===== config.mk =====
export PLATFORM = asap7
export DESIGN_NAME = dest_tracker_flat
export DESIGN_NICKNAME = d
export VERILOG_FILES = /design/src/rtl/dest_tracker_if.sv /design/src/rtl/dest_tracker.sv /design/src/flat_wrapper.sv
export SDC_FILE = /design/constraint.sdc
export NUM_CORES = 1
export LEC_CHECK = 0
export ABC_AREA = 1
export BUFFER_PORTS_ARGS = -buffer_cell BUFx2_ASAP7_75t_R
export CAP_MARGIN = 10
export CORE_ASPECT_RATIO = 2
export CORE_MARGIN = 1
export CORE_UTILIZATION = 42
export CORNER = TC
export DETAILED_ROUTE_END_ITERATION = 10
export PLACE_DENSITY_LB_ADDON = 0.25
export SLEW_MARGIN = 20
export SYNTH_ARGS = -nofsm -noshare
export SYNTH_HDL_FRONTEND = slang
export SYNTH_SLANG_ARGS = --single-unit

===== constraint.sdc =====
# times in ps, capacitances in fF
create_clock -name clk -period 310 [get_ports clk]
set_input_delay 31 -clock clk [delete_from_list [all_inputs] [get_ports clk]]
set_output_delay 31 -clock clk [all_outputs]
set_load 1 [all_outputs]

===== src/rtl/dest_tracker_if.sv =====
// Bundle of ID/EX, data-memory and forwarding/control signals around dest_tracker.
// Stats ports exist only when DEST_TRACKER_STATS_EN is defined.
interface dest_tracker_if #(
  parameter int REG_AW = 5,
  parameter int DATA_W = 32
);
  logic [REG_AW-1:0] rd_idex;
  logic              regwrite_idex;
  logic              memread_idex;
  logic [DATA_W-1:0] alu_result_ex;
  logic [REG_AW-1:0] rs1_ifid;
  logic [REG_AW-1:0] rs2_ifid;
  logic              use_rs1_ifid;
  logic              use_rs2_ifid;
  logic              branch_taken_ex;
  logic [DATA_W-1:0] mem_rdata;
  logic              mem_ready;

  logic [REG_AW-1:0] rd_exmem;
  logic [REG_AW-1:0] rd_memwb;
  logic              regwrite_exmem;
  logic              regwrite_memwb;
  logic              memread_exmem;
  logic [DATA_W-1:0] alu_result_exmem;
  logic [DATA_W-1:0] wb_data_memwb;
  logic              pc_hold;
  logic              ifid_hold;
  logic              idex_hold;
  logic              ifid_flush;
  logic              idex_bubble;
  logic              mem_err;
`ifdef DEST_TRACKER_STATS_EN
  logic [15:0]       stat_stall_cnt;
  logic [15:0]       stat_flush_cnt;
  logic [15:0]       stat_freeze_cnt;
`endif

  modport master (
    output rd_idex, regwrite_idex, memread_idex, alu_result_ex,
    output rs1_ifid, rs2_ifid, use_rs1_ifid, use_rs2_ifid,
    output branch_taken_ex, mem_rdata, mem_ready,
    input  rd_exmem, rd_memwb, regwrite_exmem, regwrite_memwb,
    input  memread_exmem, alu_result_exmem, wb_data_memwb,
    input  pc_hold, ifid_hold, idex_hold, ifid_flush, idex_bubble,
    input  mem_err
`ifdef DEST_TRACKER_STATS_EN
    , input stat_stall_cnt, stat_flush_cnt, stat_freeze_cnt
`endif
  );

  modport slave (
    input  rd_idex, regwrite_idex, memread_idex, alu_result_ex,
    input  rs1_ifid, rs2_ifid, use_rs1_ifid, use_rs2_ifid,
    input  branch_taken_ex, mem_rdata, mem_ready,
    output rd_exmem, rd_memwb, regwrite_exmem, regwrite_memwb,
    output memread_exmem, alu_result_exmem, wb_data_memwb,
    output pc_hold, ifid_hold, idex_hold, ifid_flush, idex_bubble,
    output mem_err
`ifdef DEST_TRACKER_STATS_EN
    , output stat_stall_cnt, stat_flush_cnt, stat_freeze_cnt
`endif
  );
endinterface


===== src/rtl/dest_tracker.sv =====
// EX/MEM and MEM/WB destination tracking plus stall/flush/freeze control.
// Optional 16-bit event counters enabled by DEST_TRACKER_STATS_EN.
module dest_tracker #(
  parameter int REG_AW   = 5,
  parameter int DATA_W   = 32,
  parameter int WAIT_MAX = 15
) (
  input logic           clk,
  input logic           reset,
  dest_tracker_if.slave bus
);
  typedef enum logic [1:0] {RUN, LOAD_WAIT, ERR_RELEASE} state_t;

  localparam logic [7:0] WAIT_CNT_MAX = 8'(WAIT_MAX);

  state_t            state_q, state_d;
  logic [7:0]        wait_cnt_q, wait_cnt_d;
  logic              mem_err_q, mem_err_d;

  logic [REG_AW-1:0] rd_exmem_q, rd_exmem_d;
  logic              regwrite_exmem_q, regwrite_exmem_d;
  logic              memread_exmem_q, memread_exmem_d;
  logic [DATA_W-1:0] alu_result_exmem_q, alu_result_exmem_d;
  logic [REG_AW-1:0] rd_memwb_q, rd_memwb_d;
  logic              regwrite_memwb_q, regwrite_memwb_d;
  logic [DATA_W-1:0] wb_data_memwb_q, wb_data_memwb_d;

  logic freeze;
  logic load_use;
  logic flush_act;
  logic stall_act;

  assign freeze = memread_exmem_q & ~bus.mem_ready &
                  ((state_q == RUN) | (state_q == LOAD_WAIT));

  assign load_use = bus.memread_idex & bus.regwrite_idex & (bus.rd_idex != '0) &
                    ((bus.use_rs1_ifid & (bus.rd_idex == bus.rs1_ifid)) |
                     (bus.use_rs2_ifid & (bus.rd_idex == bus.rs2_ifid)));

  assign flush_act = bus.branch_taken_ex & ~freeze;
  assign stall_act = load_use & ~freeze & ~bus.branch_taken_ex;

  always_comb begin
    bus.pc_hold     = 1'b0;
    bus.ifid_hold   = 1'b0;
    bus.idex_hold   = 1'b0;
    bus.ifid_flush  = 1'b0;
    bus.idex_bubble = 1'b0;
    if (freeze) begin
      bus.pc_hold   = 1'b1;
      bus.ifid_hold = 1'b1;
      bus.idex_hold = 1'b1;
    end else if (flush_act) begin
      // The ID instruction is discarded, so a pending load-use match is moot.
      bus.ifid_flush  = 1'b1;
      bus.idex_bubble = 1'b1;
    end else if (stall_act) begin
      bus.pc_hold     = 1'b1;
      bus.ifid_hold   = 1'b1;
      bus.idex_bubble = 1'b1;
    end
  end

  always_comb begin
    state_d    = state_q;
    wait_cnt_d = wait_cnt_q;
    mem_err_d  = mem_err_q;
    case (state_q)
      RUN: begin
        if (memread_exmem_q & ~bus.mem_ready) begin
          state_d    = LOAD_WAIT;
          wait_cnt_d = 8'd1;
        end
      end
      LOAD_WAIT: begin
        if (bus.mem_ready) begin
          state_d = RUN;
        end else if (wait_cnt_q == WAIT_CNT_MAX) begin
          state_d   = ERR_RELEASE;
          mem_err_d = 1'b1;
        end else if (wait_cnt_q != 8'hFF) begin
          wait_cnt_d = wait_cnt_q + 8'd1;
        end
      end
      ERR_RELEASE: state_d = RUN;
      default:     state_d = RUN;
    endcase
  end

  always_comb begin
    rd_exmem_d         = rd_exmem_q;
    regwrite_exmem_d   = regwrite_exmem_q;
    memread_exmem_d    = memread_exmem_q;
    alu_result_exmem_d = alu_result_exmem_q;
    rd_memwb_d         = rd_memwb_q;
    regwrite_memwb_d   = regwrite_memwb_q;
    wb_data_memwb_d    = wb_data_memwb_q;
    if (freeze) begin
      // Bubble into WB so the stalled load's predecessor writes back only once.
      regwrite_memwb_d = 1'b0;
    end else begin
      rd_exmem_d         = bus.rd_idex;
      regwrite_exmem_d   = bus.regwrite_idex;
      memread_exmem_d    = bus.memread_idex;
      alu_result_exmem_d = bus.alu_result_ex;
      rd_memwb_d         = rd_exmem_q;
      regwrite_memwb_d   = regwrite_exmem_q;
      wb_data_memwb_d    = memread_exmem_q ? bus.mem_rdata : alu_result_exmem_q;
    end
  end

  always_ff @(posedge clk or posedge reset) begin
    if (reset) begin
      state_q            <= RUN;
      wait_cnt_q         <= 8'd0;
      mem_err_q          <= 1'b0;
      rd_exmem_q         <= '0;
      regwrite_exmem_q   <= 1'b0;
      memread_exmem_q    <= 1'b0;
      alu_result_exmem_q <= '0;
      rd_memwb_q         <= '0;
      regwrite_memwb_q   <= 1'b0;
      wb_data_memwb_q    <= '0;
    end else begin
      state_q            <= state_d;
      wait_cnt_q         <= wait_cnt_d;
      mem_err_q          <= mem_err_d;
      rd_exmem_q         <= rd_exmem_d;
      regwrite_exmem_q   <= regwrite_exmem_d;
      memread_exmem_q    <= memread_exmem_d;
      alu_result_exmem_q <= alu_result_exmem_d;
      rd_memwb_q         <= rd_memwb_d;
      regwrite_memwb_q   <= regwrite_memwb_d;
      wb_data_memwb_q    <= wb_data_memwb_d;
    end
  end

  assign bus.rd_exmem         = rd_exmem_q;
  assign bus.regwrite_exmem   = regwrite_exmem_q;
  assign bus.memread_exmem    = memread_exmem_q;
  assign bus.alu_result_exmem = alu_result_exmem_q;
  assign bus.rd_memwb         = rd_memwb_q;
  assign bus.regwrite_memwb   = regwrite_memwb_q;
  assign bus.wb_data_memwb    = wb_data_memwb_q;
  assign bus.mem_err          = mem_err_q;

`ifdef DEST_TRACKER_STATS_EN
  logic [15:0] stall_cnt_q, stall_cnt_d;
  logic [15:0] flush_cnt_q, flush_cnt_d;
  logic [15:0] freeze_cnt_q, freeze_cnt_d;

  always_comb begin
    stall_cnt_d  = stall_cnt_q;
    flush_cnt_d  = flush_cnt_q;
    freeze_cnt_d = freeze_cnt_q;
    if (stall_act && stall_cnt_q != 16'hFFFF)  stall_cnt_d  = stall_cnt_q + 16'd1;
    if (flush_act && flush_cnt_q != 16'hFFFF)  flush_cnt_d  = flush_cnt_q + 16'd1;
    if (freeze && freeze_cnt_q != 16'hFFFF)    freeze_cnt_d = freeze_cnt_q + 16'd1;
  end

  always_ff @(posedge clk or posedge reset) begin
    if (reset) begin
      stall_cnt_q  <= 16'd0;
      flush_cnt_q  <= 16'd0;
      freeze_cnt_q <= 16'd0;
    end else begin
      stall_cnt_q  <= stall_cnt_d;
      flush_cnt_q  <= flush_cnt_d;
      freeze_cnt_q <= freeze_cnt_d;
    end
  end

  assign bus.stat_stall_cnt  = stall_cnt_q;
  assign bus.stat_flush_cnt  = flush_cnt_q;
  assign bus.stat_freeze_cnt = freeze_cnt_q;
`endif
endmodule


===== src/flat_wrapper.sv =====
// flat-port wrapper written by rule: the top's interface ports become plain ports
module dest_tracker_flat 
#(
  parameter int REG_AW   = 5,
  parameter int DATA_W   = 32,
  parameter int WAIT_MAX = 15
)
  (clk, reset, bus_rd_idex, bus_regwrite_idex, bus_memread_idex, bus_alu_result_ex, bus_rs1_ifid, bus_rs2_ifid, bus_use_rs1_ifid, bus_use_rs2_ifid, bus_branch_taken_ex, bus_mem_rdata, bus_mem_ready, bus_rd_exmem, bus_rd_memwb, bus_regwrite_exmem, bus_regwrite_memwb, bus_memread_exmem, bus_alu_result_exmem, bus_wb_data_memwb, bus_pc_hold, bus_ifid_hold, bus_idex_hold, bus_ifid_flush, bus_idex_bubble, bus_mem_err);
  dest_tracker_if #(.REG_AW(REG_AW), .DATA_W(DATA_W)) bus_i ();
  input logic clk;
  input logic reset;
  input wire logic [$bits(bus_i.rd_idex)-1:0] bus_rd_idex;
  input wire logic [$bits(bus_i.regwrite_idex)-1:0] bus_regwrite_idex;
  input wire logic [$bits(bus_i.memread_idex)-1:0] bus_memread_idex;
  input wire logic [$bits(bus_i.alu_result_ex)-1:0] bus_alu_result_ex;
  input wire logic [$bits(bus_i.rs1_ifid)-1:0] bus_rs1_ifid;
  input wire logic [$bits(bus_i.rs2_ifid)-1:0] bus_rs2_ifid;
  input wire logic [$bits(bus_i.use_rs1_ifid)-1:0] bus_use_rs1_ifid;
  input wire logic [$bits(bus_i.use_rs2_ifid)-1:0] bus_use_rs2_ifid;
  input wire logic [$bits(bus_i.branch_taken_ex)-1:0] bus_branch_taken_ex;
  input wire logic [$bits(bus_i.mem_rdata)-1:0] bus_mem_rdata;
  input wire logic [$bits(bus_i.mem_ready)-1:0] bus_mem_ready;
  output wire logic [$bits(bus_i.rd_exmem)-1:0] bus_rd_exmem;
  output wire logic [$bits(bus_i.rd_memwb)-1:0] bus_rd_memwb;
  output wire logic [$bits(bus_i.regwrite_exmem)-1:0] bus_regwrite_exmem;
  output wire logic [$bits(bus_i.regwrite_memwb)-1:0] bus_regwrite_memwb;
  output wire logic [$bits(bus_i.memread_exmem)-1:0] bus_memread_exmem;
  output wire logic [$bits(bus_i.alu_result_exmem)-1:0] bus_alu_result_exmem;
  output wire logic [$bits(bus_i.wb_data_memwb)-1:0] bus_wb_data_memwb;
  output wire logic [$bits(bus_i.pc_hold)-1:0] bus_pc_hold;
  output wire logic [$bits(bus_i.ifid_hold)-1:0] bus_ifid_hold;
  output wire logic [$bits(bus_i.idex_hold)-1:0] bus_idex_hold;
  output wire logic [$bits(bus_i.ifid_flush)-1:0] bus_ifid_flush;
  output wire logic [$bits(bus_i.idex_bubble)-1:0] bus_idex_bubble;
  output wire logic [$bits(bus_i.mem_err)-1:0] bus_mem_err;
  assign bus_i.rd_idex = bus_rd_idex;
  assign bus_i.regwrite_idex = bus_regwrite_idex;
  assign bus_i.memread_idex = bus_memread_idex;
  assign bus_i.alu_result_ex = bus_alu_result_ex;
  assign bus_i.rs1_ifid = bus_rs1_ifid;
  assign bus_i.rs2_ifid = bus_rs2_ifid;
  assign bus_i.use_rs1_ifid = bus_use_rs1_ifid;
  assign bus_i.use_rs2_ifid = bus_use_rs2_ifid;
  assign bus_i.branch_taken_ex = bus_branch_taken_ex;
  assign bus_i.mem_rdata = bus_mem_rdata;
  assign bus_i.mem_ready = bus_mem_ready;
  assign bus_rd_exmem = bus_i.rd_exmem;
  assign bus_rd_memwb = bus_i.rd_memwb;
  assign bus_regwrite_exmem = bus_i.regwrite_exmem;
  assign bus_regwrite_memwb = bus_i.regwrite_memwb;
  assign bus_memread_exmem = bus_i.memread_exmem;
  assign bus_alu_result_exmem = bus_i.alu_result_exmem;
  assign bus_wb_data_memwb = bus_i.wb_data_memwb;
  assign bus_pc_hold = bus_i.pc_hold;
  assign bus_ifid_hold = bus_i.ifid_hold;
  assign bus_idex_hold = bus_i.idex_hold;
  assign bus_ifid_flush = bus_i.ifid_flush;
  assign bus_idex_bubble = bus_i.idex_bubble;
  assign bus_mem_err = bus_i.mem_err;
  dest_tracker #(.REG_AW(REG_AW), .DATA_W(DATA_W), .WAIT_MAX(WAIT_MAX)) u_core (.clk(clk), .reset(reset), .bus(bus_i));
endmodule

### Yosys cells after proc, flatten, opt, wreduce, memory -nomap -nowiden

Cells that the tools add are included.

| storage, ports and cells | value |
|---|---|
| output and inout bits | 83 |
| word-level logic and storage cells | 61 |
| register bits | 88 |
| input bits | 87 |

| operators by class | value |
|---|---|
| add/sub/neg operators | 1 |
| bitwise gates (word level) | 15 |
| equal/unequal tests | 10 |
| multiplexer cells | 19 |
| reduce and logical (&&, ||, !) cells | 6 |

Operator list:

| cell | count |
|---|---|
| 32-bit two-way mux | 1 |
| 8-bit two-way mux | 4 |
| 8-bit one-hot mux with 2 select lines | 1 |
| 1-bit AND | 10 |
| 5-bit equality test | 2 |
| 1-bit two-way mux | 9 |
| 8-bit by 1-bit adder with 8-bit output (second input constant) | 1 |
| 8-bit by 4-bit equality test with 1-bit output (second input constant) | 1 |
| 8-bit inequality test (second input constant) | 1 |
| 2-bit two-way mux | 3 |
| 2-bit inequality test (second input constant) | 3 |
| 5-bit AND reduction | 1 |
| 5-bit nonzero test | 1 |
| 2-bit one-hot mux with 2 select lines | 1 |
| 3-bit inequality test (second input constant) | 1 |
| 1-bit inverter | 3 |
| 3-bit AND reduction | 1 |
| 2-bit by 1-bit equality test with 1-bit output (second input constant) | 1 |
| 2-bit zero test | 1 |
| 2-bit by 1-bit inequality test with 1-bit output (second input constant) | 1 |
| 1-bit bitwise OR | 2 |
| 2-bit AND reduction | 1 |
| 2-bit nonzero test | 1 |

### Logic depth before layout (Yosys ltp)

Gate-level depths: netlist of the first run.

| depth | value |
|---|---|
| word-level depth | 9 |
| gate-level depth with buffers | 10 |
| gate-level depth less buffers | 8 |

### Worst setup path after synthesis of the first run

No wires, ideal clock.

| timing | value |
|---|---|
| kind | reg2out |
| start | reg u_core.state_q[1] |
| end | out bus_pc_hold |
| arrival | 236.1 ps |
| cell stages (with the launch flop) | 10 |
| data required time | 279.0 ps |
| path slack | 42.9 ps |
| buffers on the path | 2 |
| cells stage by stage | DFFASRHQNx1 AND3x4 INVx1 BUFx3 AND2x2 NAND2x1 NOR2x1 OAI21x1 AOI21x1 BUFx2 |

| on the way | value |
|---|---|
| longest elaborated chain between the ends | 9 |
| elaborated cells on any way between the ends | 11 |
| classes of those cells | eq/ne (1); mux (3); bitwise (6); reduce/logical (1) |

Ends and longest elaborated chain:

| item | line | text |
|---|---|---|
| start: declaration | dest_tracker.sv:16 | `state_t state_q, state_d;` |
| start signal: assignment | dest_tracker.sv:125 | `state_q <= state_d;` |
| 2-bit by 1-bit equality test with 1-bit output / 2-bit zero test (equally long branches) | dest_tracker.sv:34 | `((state_q == RUN) \| (state_q == LOAD_WAIT));` |
| 1-bit bitwise OR (*) | dest_tracker.sv:34 |  |
| 1-bit AND (*) | dest_tracker.sv:33 | `assign freeze = memread_exmem_q & ~bus.mem_ready &` |
| 1-bit inverter | dest_tracker.sv:40, dest_tracker.sv:41 |  |
| 1-bit AND (2 in a row) | dest_tracker.sv:41 | `assign stall_act = load_use & ~freeze & ~bus.branch_taken_ex;` |
| 1-bit two-way mux (2 in a row) | - |  |
| 1-bit two-way mux (*) | - |  |
| end: declaration | flat_wrapper.sv:30 | `output wire logic [$bits(bus_i.pc_hold)-1:0] bus_pc_hold;` |

Every way passes the cells marked *; elsewhere a longest branch is shown, timed or not.

### Final worst setup path of the first run

| timing | value |
|---|---|
| start | reg u_core.memread_exmem_q, in the netlist u_core.bus.memread_exmem |
| end | out bus_ifid_hold |

| on the way | value |
|---|---|
| longest elaborated chain between the ends | 8 |
| elaborated cells on any way between the ends | 9 |
| classes of those cells | mux (3); bitwise (6) |

Ends and longest elaborated chain:

| item | line | text |
|---|---|---|
| start: declaration | dest_tracker.sv:22 | `logic memread_exmem_q, memread_exmem_d;` |
| start signal: assignment | dest_tracker.sv:130 | `memread_exmem_q <= memread_exmem_d;` |
| 1-bit AND (*) (2 in a row) | dest_tracker.sv:33 |  |
| 1-bit inverter | dest_tracker.sv:40, dest_tracker.sv:41 |  |
| 1-bit AND (2 in a row) | dest_tracker.sv:41 |  |
| 1-bit two-way mux | dest_tracker.sv:57 | `end else if (stall_act) begin` |
| 1-bit two-way mux | dest_tracker.sv:53 | `end else if (flush_act) begin` |
| 1-bit two-way mux (*) | dest_tracker.sv:49 | `if (freeze) begin` |
| end: declaration | flat_wrapper.sv:31 | `output wire logic [$bits(bus_i.ifid_hold)-1:0] bus_ifid_hold;` |

Marked as above.

==> reports/results.tsv, run 1 <==
stage	metric	value	unit
outcome	status	complete, but fails checks	
outcome	violations	setup timing	
synth	seq_area_frac_synth	0.493	
global_route	overflow	0	
route	drt_iter0_drc	149	
route	drt-total-wl	1500	um
floorplan	std_cell_rows	66	
pwr	peakVddDrop	0.00238	V
global_route	grt.total_usage	0.0843	
final_layout	antenna_cells	0	
floorplan	die_y	20.0	um
synth	synth_common_cells	93 x INVx1, 88 x DFFASRHQNx1, 76 x AO21x1	
synth	synthAdderAreaFrac	0	
pwr	p_total	800	uW
timing	period_minus_slack	324	ps
clock_tree	htreeDepth	3	
floorplan	core	159	um^2
floorplan	dieArea	219	um^2
critical_path	path_class	register to output port	
clock_tree	clkTransAtPathRegs	26	ps
job	cap_violations	0	
critical_path	crit_path_start	u_core.bus.memread_exmem$_DFFE_PP0N_	
clock_tree	clock_sinks	88	
timing	worst_slack	-13.6	ps
synth	synth_cell_types	32	
synth	synth_top_cell_by_area	DFFASRHQNx1	
route	drtAntennaViolNets	0	
clock_tree	cts_buffer_depth	2	
critical_path	worstPathMaxFanout	5	
critical_path	r2r-start	u_core.wait_cnt_q[0]$_DFFE_PP0P_	
synth	ys_top_cells_by_area	DFFASRHQNx1 49%, AO21x1 9.8%, INVx1 6.0%	
floorplan	start_util	0.426	
route	firstDrtPassIters	4	
synth	yosys_warnings	1	
synth	synth_top_cell_area_share	0.493	
synth	synth-seq-cells	88	
floorplan	design.portCount	170	
final_layout	syn_to_final_growth	38.4	%
place	dpl.hpwl	1080	um
critical_path	crit_arrival	293	ps
timing	max_freq	3090	MHz
synth	synth_comb_area_leader	simple AND/OR/NAND/NOR gates	
timing	fin_skew	4.04	ps
final_layout	fin_util	0.590	
synth	synth.most_common_cell	INVx1	
global_route	grt_max_degree	66	
final_layout	stdcell_count	936	
synth	synthXorXnorAreaFrac	0.0237	
clock_tree	root_buffer	BUFx4	
synth	syn_area_per_cell	0.140	um^2
final_layout	layout.nets	888	
synth	ys_async_sr_fraction	1.00	
timing	max_slew.worst_pin.slew	187	ps
pwr	power.density	8540	nW/um^2
route	vias	5265	
critical_path	cp_data_required_time	279	ps
clock_tree	clkLatencyLatePin	64	ps
floorplan	die_x	11.0	um
place	dp.cells	853	
synth	synth-simple-area-share	0.197	
timing	post-route-period-util	1.04	
pwr	p_leak	0.0622	uW
place	port_buffers	169	
synth	synth_cells	483	
critical_path	cp-start-kind	register	
clock_tree	tritoncts	built	
route	wl_per_cell	1.60	um
clock_tree	cts_buffers	9	
place	gp_congestion	0.528	
global_route	grt_pass1_vias	4992	
route	drc	0	
hold_path	min_path_type	input port to async pin	
timing	finalHoldViolCount	0	
final_layout	final.fill_count	888	
global_route	grt_pass1_wl	2430	um
timing	setup_viol	3	
synth	synth_compound_area_frac	0.185	
timing	rsz0062_at_grt	true	
critical_path	end_kind	output port	
timing	slew_violations	0	
timing	slew_headroom	0.416	
route	vias_per_cell	5.63	
synth	synthFlopType	DFFASRHQNx1	
synth	syn_area	67.7	um^2
final_layout	final_layout_size_suffix_gt1_frac	0.453	
[cells in the final DEF (no fill, tap or decap), drive strengths merged]
cell       Yosys  layout
AND2          35      35
AND3           4       4
AND4           3       3
AND5           1       1
AO21          77      77
AOI21          4       4
BUF           26     258
DFFASRHQN     88      88
INV          100     102
NAND2         50      50
NAND3         10      10
NOR2          25      25
NOR3           2       2
OA21           2       2
OA211         32      32
OAI21         12      12
OR2            1       1
TIEHI          1      88
XNOR2          2       2
XOR2           8       8
[what timing repair did]
action	in CTS	in global routing
hold buffers	61	6
gates resized for setup	9	2
setup buffers	2	0
setup endpoints to repair	4	4
hold endpoints to repair	75	6
pin swaps	2	2
[report_power, final]
| group | leakage [uW] | switching (uW) | total (uW) | internal, uW |
|---|---|---|---|---|
| Sequential | 0.0153 | 23.9 | 339 | 315 |
| Clock | 0.00204 | 109 | 199 | 90.2 |
| Combinational | 0.0449 | 131 | 263 | 131 |
| Total | 0.0622 | 264 | 800 | 536 |
[logic make-up (layout without fill, tap and decap cells)]
| logic type | count (synthesis) | after routing |
|---|---|---|
| compound gates | 127 | 127 |
| xor+xnor | 10 | 10 |
| buf+inv | 126 | 360 |
| flops | 88 | 88 |
| other cells | 1 | 88 |
| simple gates | 131 | 131 |
[state kept, by name (all words and copies together), names as in the netlist]
signal                       cells
u_core.bus.rd_memwb              5
u_core.bus.regwrite_exmem        1
u_core.bus.alu_result_exmem     32
u_core.bus.rd_exmem              5
u_core.bus.memread_exmem         1
u_core.bus.mem_err               1
u_core.state_q                   2
u_core.wait_cnt_q                8
u_core.bus.regwrite_memwb        1
u_core.bus.wb_data_memwb        32
[final timing paths]
path | end | slack (ps) | cells past startpoint
setup / recovery | bus_ifid_hold | -14 | 9
hold reg to reg | u_core.bus.regwrite_memwb$_DFF_PP0_ | 54 | 1
hold / removal | u_core.bus.wb_data_memwb[23]$_DFFE_PP0N_ | 2 | 3
setup reg to reg | u_core.wait_cnt_q[4]$_DFFE_PP0P_ | 28 | 7
min in group clk | u_core.bus.mem_err$_DFFE_PP0P_ | 8 | 4
max in group asynchronous | u_core.bus.alu_result_exmem[12]$_DFFE_PP0N_ | 199 | 4
[per-stage QoR]
step	TNS (ps)	area (um^2)	hold slack, ps	setup slack (ps)
2_1_floorplan	0	71.5	38.9	42.9
3_3_place_gp	0	86.6	55.6	35.9
3_5_place_dp	0	86.6	55.8	29.1
4_1_cts	-44.4	93.1	0.0561	-16.8
5_1_grt	-90.4	93.7	3.09	-31.9
6_report	-34.1	93.7	2.13	-13.6
[critical path: stages (launching register included)]
cell         delay [ps]
DFFASRHQNx1          72
INVx3                13
AND3x4               34
INVx4                11
AND2x4               22
NAND2x2              10
NOR2x1               12
OAI21x1              13
AOI21x1              15
BUFx3                25
[area by class of cell]
type                            instances  area (um^2)  area share
Clock buffer                           12         1.47      0.0157
Clock inverter                          2        0.160     0.00171
Inverter                              100         4.80      0.0512
Multi-Input combinational cell        268         27.7       0.295
Sequential cell                        88         33.4       0.356
Tap cell                              132         3.85      0.0411
Tie cell                               88         3.85      0.0411
Timing Repair Buffer                  246         18.5       0.198
[metal layers]
layer | vias up | routed length [um] | global-route usage
M5 | 0 | 69 | 0.0317
M6 | 0 | 0 | 0
M3 | 320 | 710 | 0.162
M7 | - | 0 | 0
M1 | 2054 | - | -
M4 | 74 | 162 | 0.0337
M2 | 2817 | 553 | 0.189
No activity file was read; power rests on OpenSTA's default activity.
==> run 2, diff against run 1 <==
--- a/config.mk
+++ b/config.mk
@@ -6,13 +6,13 @@
 export NUM_CORES = 1
 export LEC_CHECK = 0
 export ABC_AREA = 1
-export BUFFER_PORTS_ARGS = -buffer_cell BUFx2_ASAP7_75t_R
 export CAP_MARGIN = 10
 export CORE_ASPECT_RATIO = 2
 export CORE_MARGIN = 1
 export CORE_UTILIZATION = 42
 export CORNER = TC
 export DETAILED_ROUTE_END_ITERATION = 10
+export DONT_BUFFER_PORTS = 1
 export PLACE_DENSITY_LB_ADDON = 0.25
 export SLEW_MARGIN = 20
 export SYNTH_ARGS = -nofsm -noshare
==> run 2 against run 1 <==
  * The run still ends with setup timing unresolved
  * Hold slack better by 1.5 ps
  * Clock-buffer cell count stayed put
  * Die area unchanged
  * Combinational power fell by 12%
  * Global-route usage down 0.14 points
  * Flip-flop and latch count stayed put
  * Register-to-register slack worse by 2 ps
  * Critical path depth unchanged
  * Via count fell by 5.0%
  * Final area decreased by 6.6%
  * Final cell count decreased by 9.1%
  * Critical endpoint is now bus_pc_hold
  * Largest power group unchanged
  * Highest routed layer unchanged
==> reports/results.tsv, run 2 (same netlist as run 1, synthesis figures left out) <==
stage	metric	value	unit
route	wl_m4	224	um
route	vias	5002	
timing	max_slew.worst_pin.slew	185	ps
final_layout	post-route-cell-area	87.5	um^2
global_route	grt_pass1_vias	4704	
route	drtAntennaViolNets	0	
pwr	p_total	768	uW
clock_tree	clock_sinks	88	
floorplan	start_util	0.426	
place	dp.cells	687	
critical_path	crit_chain	INVx3 > AND3x4 > BUFx6f > INVx4 > AND2x4 > NAND2x2 > NOR2x1 > OAI21x1 > AOI21x1	
route	firstDrtPassIters	3	
place	dpl.hpwl	1000	um
timing	setup_viol	3	
critical_path	cp-start-kind	register	
floorplan	dieArea	219	um^2
clock_tree	cts_buffers	9	
timing	fin_skew	4.48	ps
pwr	power.density	8770	nW/um^2
timing	slew_violations	0	
timing	whs	3.61	ps
pwr	power_frac_clock	0.258	
timing	period_minus_slack	316	ps
critical_path	path_class	register to output port	
pwr	peakVddDrop	0.00280	V
pwr	p_sw	263	uW
critical_path	slowest_stage	DFFASRHQNx1	
place	post_dp_cell_area	74.4	um^2
place	gp_congestion	0.534	
route	drc	0	
floorplan	design.portCount	170	
outcome	violations	setup timing	
pwr	p_leak	0.0565	uW
route	wirelength_m2	502	um
critical_path	worst-path-buf-inv	3	
outcome	status	complete, but fails checks	
global_route	grt_pass1_wl	2350	um
critical_path	worstPathMaxFanout	5	
route	wl_per_cell	1.75	um
hold_path	min_path_type	input port to register	
floorplan	die_x	11.0	um
floorplan	core	159	um^2
final_layout	final_common_cell	BUFx2	
job	cap_violations	0	
timing	worst_slack	-5.90	ps
critical_path	crit_cells	9	
final_layout	syn_to_final_growth	29.3	%
pwr	seq_power_share	0.442	
final_layout	final_layout_size_suffix_gt1_frac	0.388	
critical_path	cp_data_required_time	279	ps
route	drt_iter0_drc	80	
floorplan	die_y	20.0	um
place	port_buffers	0	
final_layout	antenna_cells	0	
critical_path	critPathMaxStageDelay	71	ps
clock_tree	clkTransAtPathRegs	28	ps
critical_path	crit_family	flip-flops	
clock_tree	root_buffer	BUFx4	
critical_path	end_kind	output port	
pwr	internal-power	505	uW
pwr	switching_share	0.342	
clock_tree	tritoncts	built	
clock_tree	clkLatencyLatePin	65	ps
timing	max_freq	3170	MHz
global_route	grt.total_usage	0.0830	
final_layout	stdcell_count	851	
critical_path	crit_arrival	285	ps
hold_path	hold_depth	4	
timing	finalSetupTns	-15.8	ps
clock_tree	htreeDepth	3	
pwr	pwr-share-comb	0.300	
final_layout	mostFrequentLayoutCells	144 x BUFx2, 91 x INVx1, 88 x DFFASRHQNx1, 88 x TIEHIx1, 76 x AO21x1	
floorplan	std_cell_rows	66	
global_route	overflow	0	
global_route	grt_max_degree	65	
critical_path	r2r_cells	7	
route	m3_length	686	um
timing	post-route-period-util	1.02	
timing	slew_headroom	0.420	
timing	finalHoldViolCount	0	
timing	rsz0062_at_grt	true	
final_layout	layout.nets	801	
route	vias_per_cell	5.88	
clock_tree	cts_buffer_depth	2	
route	drt-total-wl	1490	um
[run 2: changes by cell type in the layout (fill, tap and decap cells not counted), sizes merged]
cell  before  now
BUF      258  171
INV      102  104
[run 2: final timing paths]
kind | startpoint | end | slack, ps
setup / recovery | u_core.bus.memread_exmem$_DFFE_PP0N_ | bus_pc_hold | -6
hold / removal | bus_rd_idex[3] | u_core.bus.rd_exmem[3]$_DFFE_PP0N_ | 4
setup reg to reg | u_core.wait_cnt_q[0]$_DFFE_PP0P_ | u_core.wait_cnt_q[2]$_DFFE_PP0P_ | 26
hold reg to reg | u_core.bus.mem_err$_DFFE_PP0P_ | u_core.bus.mem_err$_DFFE_PP0P_ | 57
max in group asynchronous | reset | u_core.bus.wb_data_memwb[13]$_DFFE_PP0N_ | 199
min in group asynchronous | reset | u_core.bus.regwrite_memwb$_DFF_PP0_ | 5
[run 2: cell type report]
cell class,instances,area [um^2]
clock buffer,12,1.34
clock inverter,4,0.335
fill,830,71.2
inverter,100,4.80
multi-input combinational,268,27.7
sequential,88,33.4
tap,132,3.85
tie,88,3.85
timing repair buffer,159,12.3
[run 2: through the flow]
step / util / worst slack (ps)
3_5_place_dp: 0.469 / 29.4
4_1_cts: 0.547 / 0.477
2_1_floorplan: - / 42.9
3_3_place_gp: 0.469 / 34.5
6_report: 0.551 / -5.90
5_1_grt: 0.551 / -22.9
[run 2: timing repair]
item                       4_1_cts  5_1_grt
setup buffers                    2        2
setup endpoints to repair        4        4
hold endpoints to repair       120        2
hold buffers                   141        2
pin swaps                        2        2
gates cloned                     0        1
resized for setup                7        5
[run 2: routing by layer]
| layer | global-route usage | up-vias | share of wire |
|---|---|---|---|
| M1 | - | 1882 | - |
| M2 | 0.174 | 2655 | 0.34 |
| M3 | 0.157 | 388 | 0.46 |
| M4 | 0.0470 | 77 | 0.15 |
| M5 | 0.0320 | 0 | 0.048 |
| M6 | 0 | 0 | 0 |
| M7 | 0 | - | 0 |
[run 2: tightest hold or removal path, cell delays in order]
cell and delay (ps):
BUFx2 15, INVx1 10, NOR2x1 11, AO21x1 18
[run 2: power by group through the flow]
stage	Sequential (uW)	Clock, uW	Combinational [uW]
6_report	339	198	231
2_1_floorplan	345	0	172
5_1_grt	341	210	245
3_3_place_gp	346	0	188
3_5_place_dp	347	0	189
4_1_cts	339	201	228
==> run 3, diff against run 2 <==
--- a/config.mk
+++ b/config.mk
@@ -7,7 +7,6 @@
 export LEC_CHECK = 0
 export ABC_AREA = 1
 export CAP_MARGIN = 10
-export CORE_ASPECT_RATIO = 2
 export CORE_MARGIN = 1
 export CORE_UTILIZATION = 42
 export CORNER = TC
==> run 3 against run 2 <==
  * Maximum frequency is 4.5% higher
  * Largest power group unchanged
  * The flow now finishes without violations
  * Sequential share of layout area grew 0.72 points
  * Power hardly changed
  * Via count rose by 1.3%
  * Setup slack improved by 14 ps
  * Sequential power about the same
  * Clock power about the same
==> reports/results.tsv, run 3 (same netlist as run 1, synthesis figures left out) <==
stage	metric	value	unit
pwr	seq_power_share	0.441	
route	vias_per_cell	6.28	
place	dpl_worst_slack	31.6	ps
global_route	grt_pass1_vias	4781	
route	wl_per_cell	1.88	um
pwr	switching_share	0.341	
timing	fin_skew	3.80	ps
place	dpl.hpwl	1020	um
final_layout	final.fill_count	822	
outcome	status	completed	
clock_tree	clock_sinks	88	
floorplan	die_x	14.7	um
clock_tree	cts_buffer_depth	2	
final_layout	syn_to_final_growth	26.9	%
critical_path	crit_arrival	271	ps
hold_path	min_path_type	input port to async pin	
route	drc	0	
floorplan	std_cell_rows	46	
global_route	overflow	0	
pwr	power.density	8940	nW/um^2
global_route	grt_pass1_wl	2300	um
timing	worst_slack	7.74	ps
floorplan	core	157	um^2
critical_path	cp-start-kind	register	
timing	setup_viol	0	
critical_path	end_kind	output port	
final_layout	final_layout_size_suffix_gt1_frac	0.385	
pwr	p_leak	0.0560	uW
timing	period_minus_slack	302	ps
pwr	pwr-share-comb	0.299	
route	drt-total-wl	1520	um
timing	slew_headroom	0.424	
clock_tree	clkTransAtPathRegs	26	ps
floorplan	design.portCount	170	
timing	finalHoldViolCount	0	
clock_tree	htreeDepth	3	
timing	max_slew.worst_pin.slew	184	ps
timing	post-route-period-util	0.975	
global_route	grt.total_usage	0.0837	
pwr	p_sw	262	uW
critical_path	crit_chain	INVx3 > AND3x4 > INVx6 > AND2x4 > NAND2x2 > NOR2x1 > OAI21x1 > AOI21x1	
floorplan	dieArea	216	um^2
global_route	grt_max_degree	89	
place	gp_congestion	0.593	
final_layout	final_common_cell	BUFx2	
critical_path	critPathMaxStageDelay	69	ps
final_layout	post-route-cell-area	85.9	um^2
timing	slew_violations	0	
timing	rsz0062_at_grt	true	
floorplan	die_y	14.7	um
critical_path	cp_data_required_time	279	ps
clock_tree	root_buffer	BUFx4	
pwr	power_frac_clock	0.259	
pwr	internal-power	506	uW
final_layout	layout.nets	798	
clock_tree	clkLatencyLatePin	64	ps
pwr	peakVddDrop	0.00266	V
route	firstDrtPassIters	4	
place	port_buffers	0	
route	drt_iter0_drc	139	
route	drtAntennaViolNets	0	
job	cap_violations	0	
place	post_dp_cell_area	73.2	um^2
critical_path	slowest_stage	DFFASRHQNx1	
critical_path	path_class	register to output port	
critical_path	worstPathMaxFanout	4	
final_layout	antenna_cells	0	
final_layout	mostFrequentLayoutCells	143 x BUFx2, 91 x INVx1, 88 x DFFASRHQNx1, 88 x TIEHIx1, 76 x AO21x1	
clock_tree	cts_buffers	9	
route	vias	5068	
timing	max_freq	3310	MHz
floorplan	start_util	0.431	
clock_tree	tritoncts	built	
-- run 3: path summary, 6_finish.rpt --
check | slack, ps | to | depth (start not counted) | startpoint
max in group asynchronous | 255 | u_core.bus.wb_data_memwb[26]$_DFFE_PP0N_ | 3 | reset
min | 2 | u_core.bus.alu_result_exmem[19]$_DFFE_PP0N_ | 3 | reset
min in group clk | 5 | u_core.bus.rd_exmem[4]$_DFFE_PP0N_ | 4 | bus_rd_idex[4]
min reg2reg | 57 | u_core.bus.mem_err$_DFFE_PP0P_ | 1 | u_core.bus.mem_err$_DFFE_PP0P_
max | 8 | bus_pc_hold | 8 | u_core.bus.memread_exmem$_DFFE_PP0N_
max reg2reg | 30 | u_core.wait_cnt_q[3]$_DFFE_PP0P_ | 7 | u_core.wait_cnt_q[1]$_DFFE_PP0P_
-- run 3: layout make-up --
type,count,area (um^2),area share
flip-flops and latches,88,33.4,0.388
multi-input cells,268,27.7,0.322
repair buffers,156,11.9,0.139
inverters,100,4.81,0.0560
tie cells,88,3.85,0.0448
well taps,92,2.68,0.0312
clock buffers,11,1.33,0.0154
clock inverters,4,0.321,0.00373
-- run 3: per-stage QoR --
stage,TNS (ps),total power (uW),hold slack [ps],instances,util
2_1_floorplan,0,517,38.9,570,-
3_3_place_gp,0,534,39.0,647,0.466
3_5_place_dp,0,537,39.2,647,0.466
4_1_cts,0,770,-1.05,796,0.541
5_1_grt,-18.3,800,0.466,807,0.547
6_report,0,768,2.08,807,0.547
-- run 3: repair_timing --
action                                  in CTS  in global routing
hold buffers                               133                 10
gates resized for setup                     10                  4
setup buffers                                1                  1
hold endpoints to repair                   161                 10
pin swaps                                    2                  1
cloned                                       0                  0
endpoints found under the setup margin       4                  4
-- run 3: power by group through the flow --
| stage | sequential, uW | clock, uW | combinational (uW) |
|---|---|---|---|
| final | 339 | 199 | 230 |
| after global routing | 341 | 216 | 243 |
| after CTS | 339 | 204 | 226 |
| after detailed placement | 347 | 0 | 189 |
| after global placement | 346 | 0 | 188 |
| after floorplan | 345 | 0 | 172 |
-- run 3: critical path, delay by kind of cell, from the launching register on --
kind	cells	cell delay, ps
AND/OR/NAND/NOR	4	75
buffers and inverters	2	22
flip-flops	1	69
AO/OA/AOI/OAI	2	39
-- run 3: routing by layer --
metal	track usage	wire, um	share of wire	vias to the layer above
M2	0.173	491	0.32	2716
M4	0.0421	210	0.14	105
M3	0.165	717	0.47	370
M5	0.0328	95	0.063	2
M6	0	0	0	0
M7	0	0	0	-
M1	-	-	-	1875
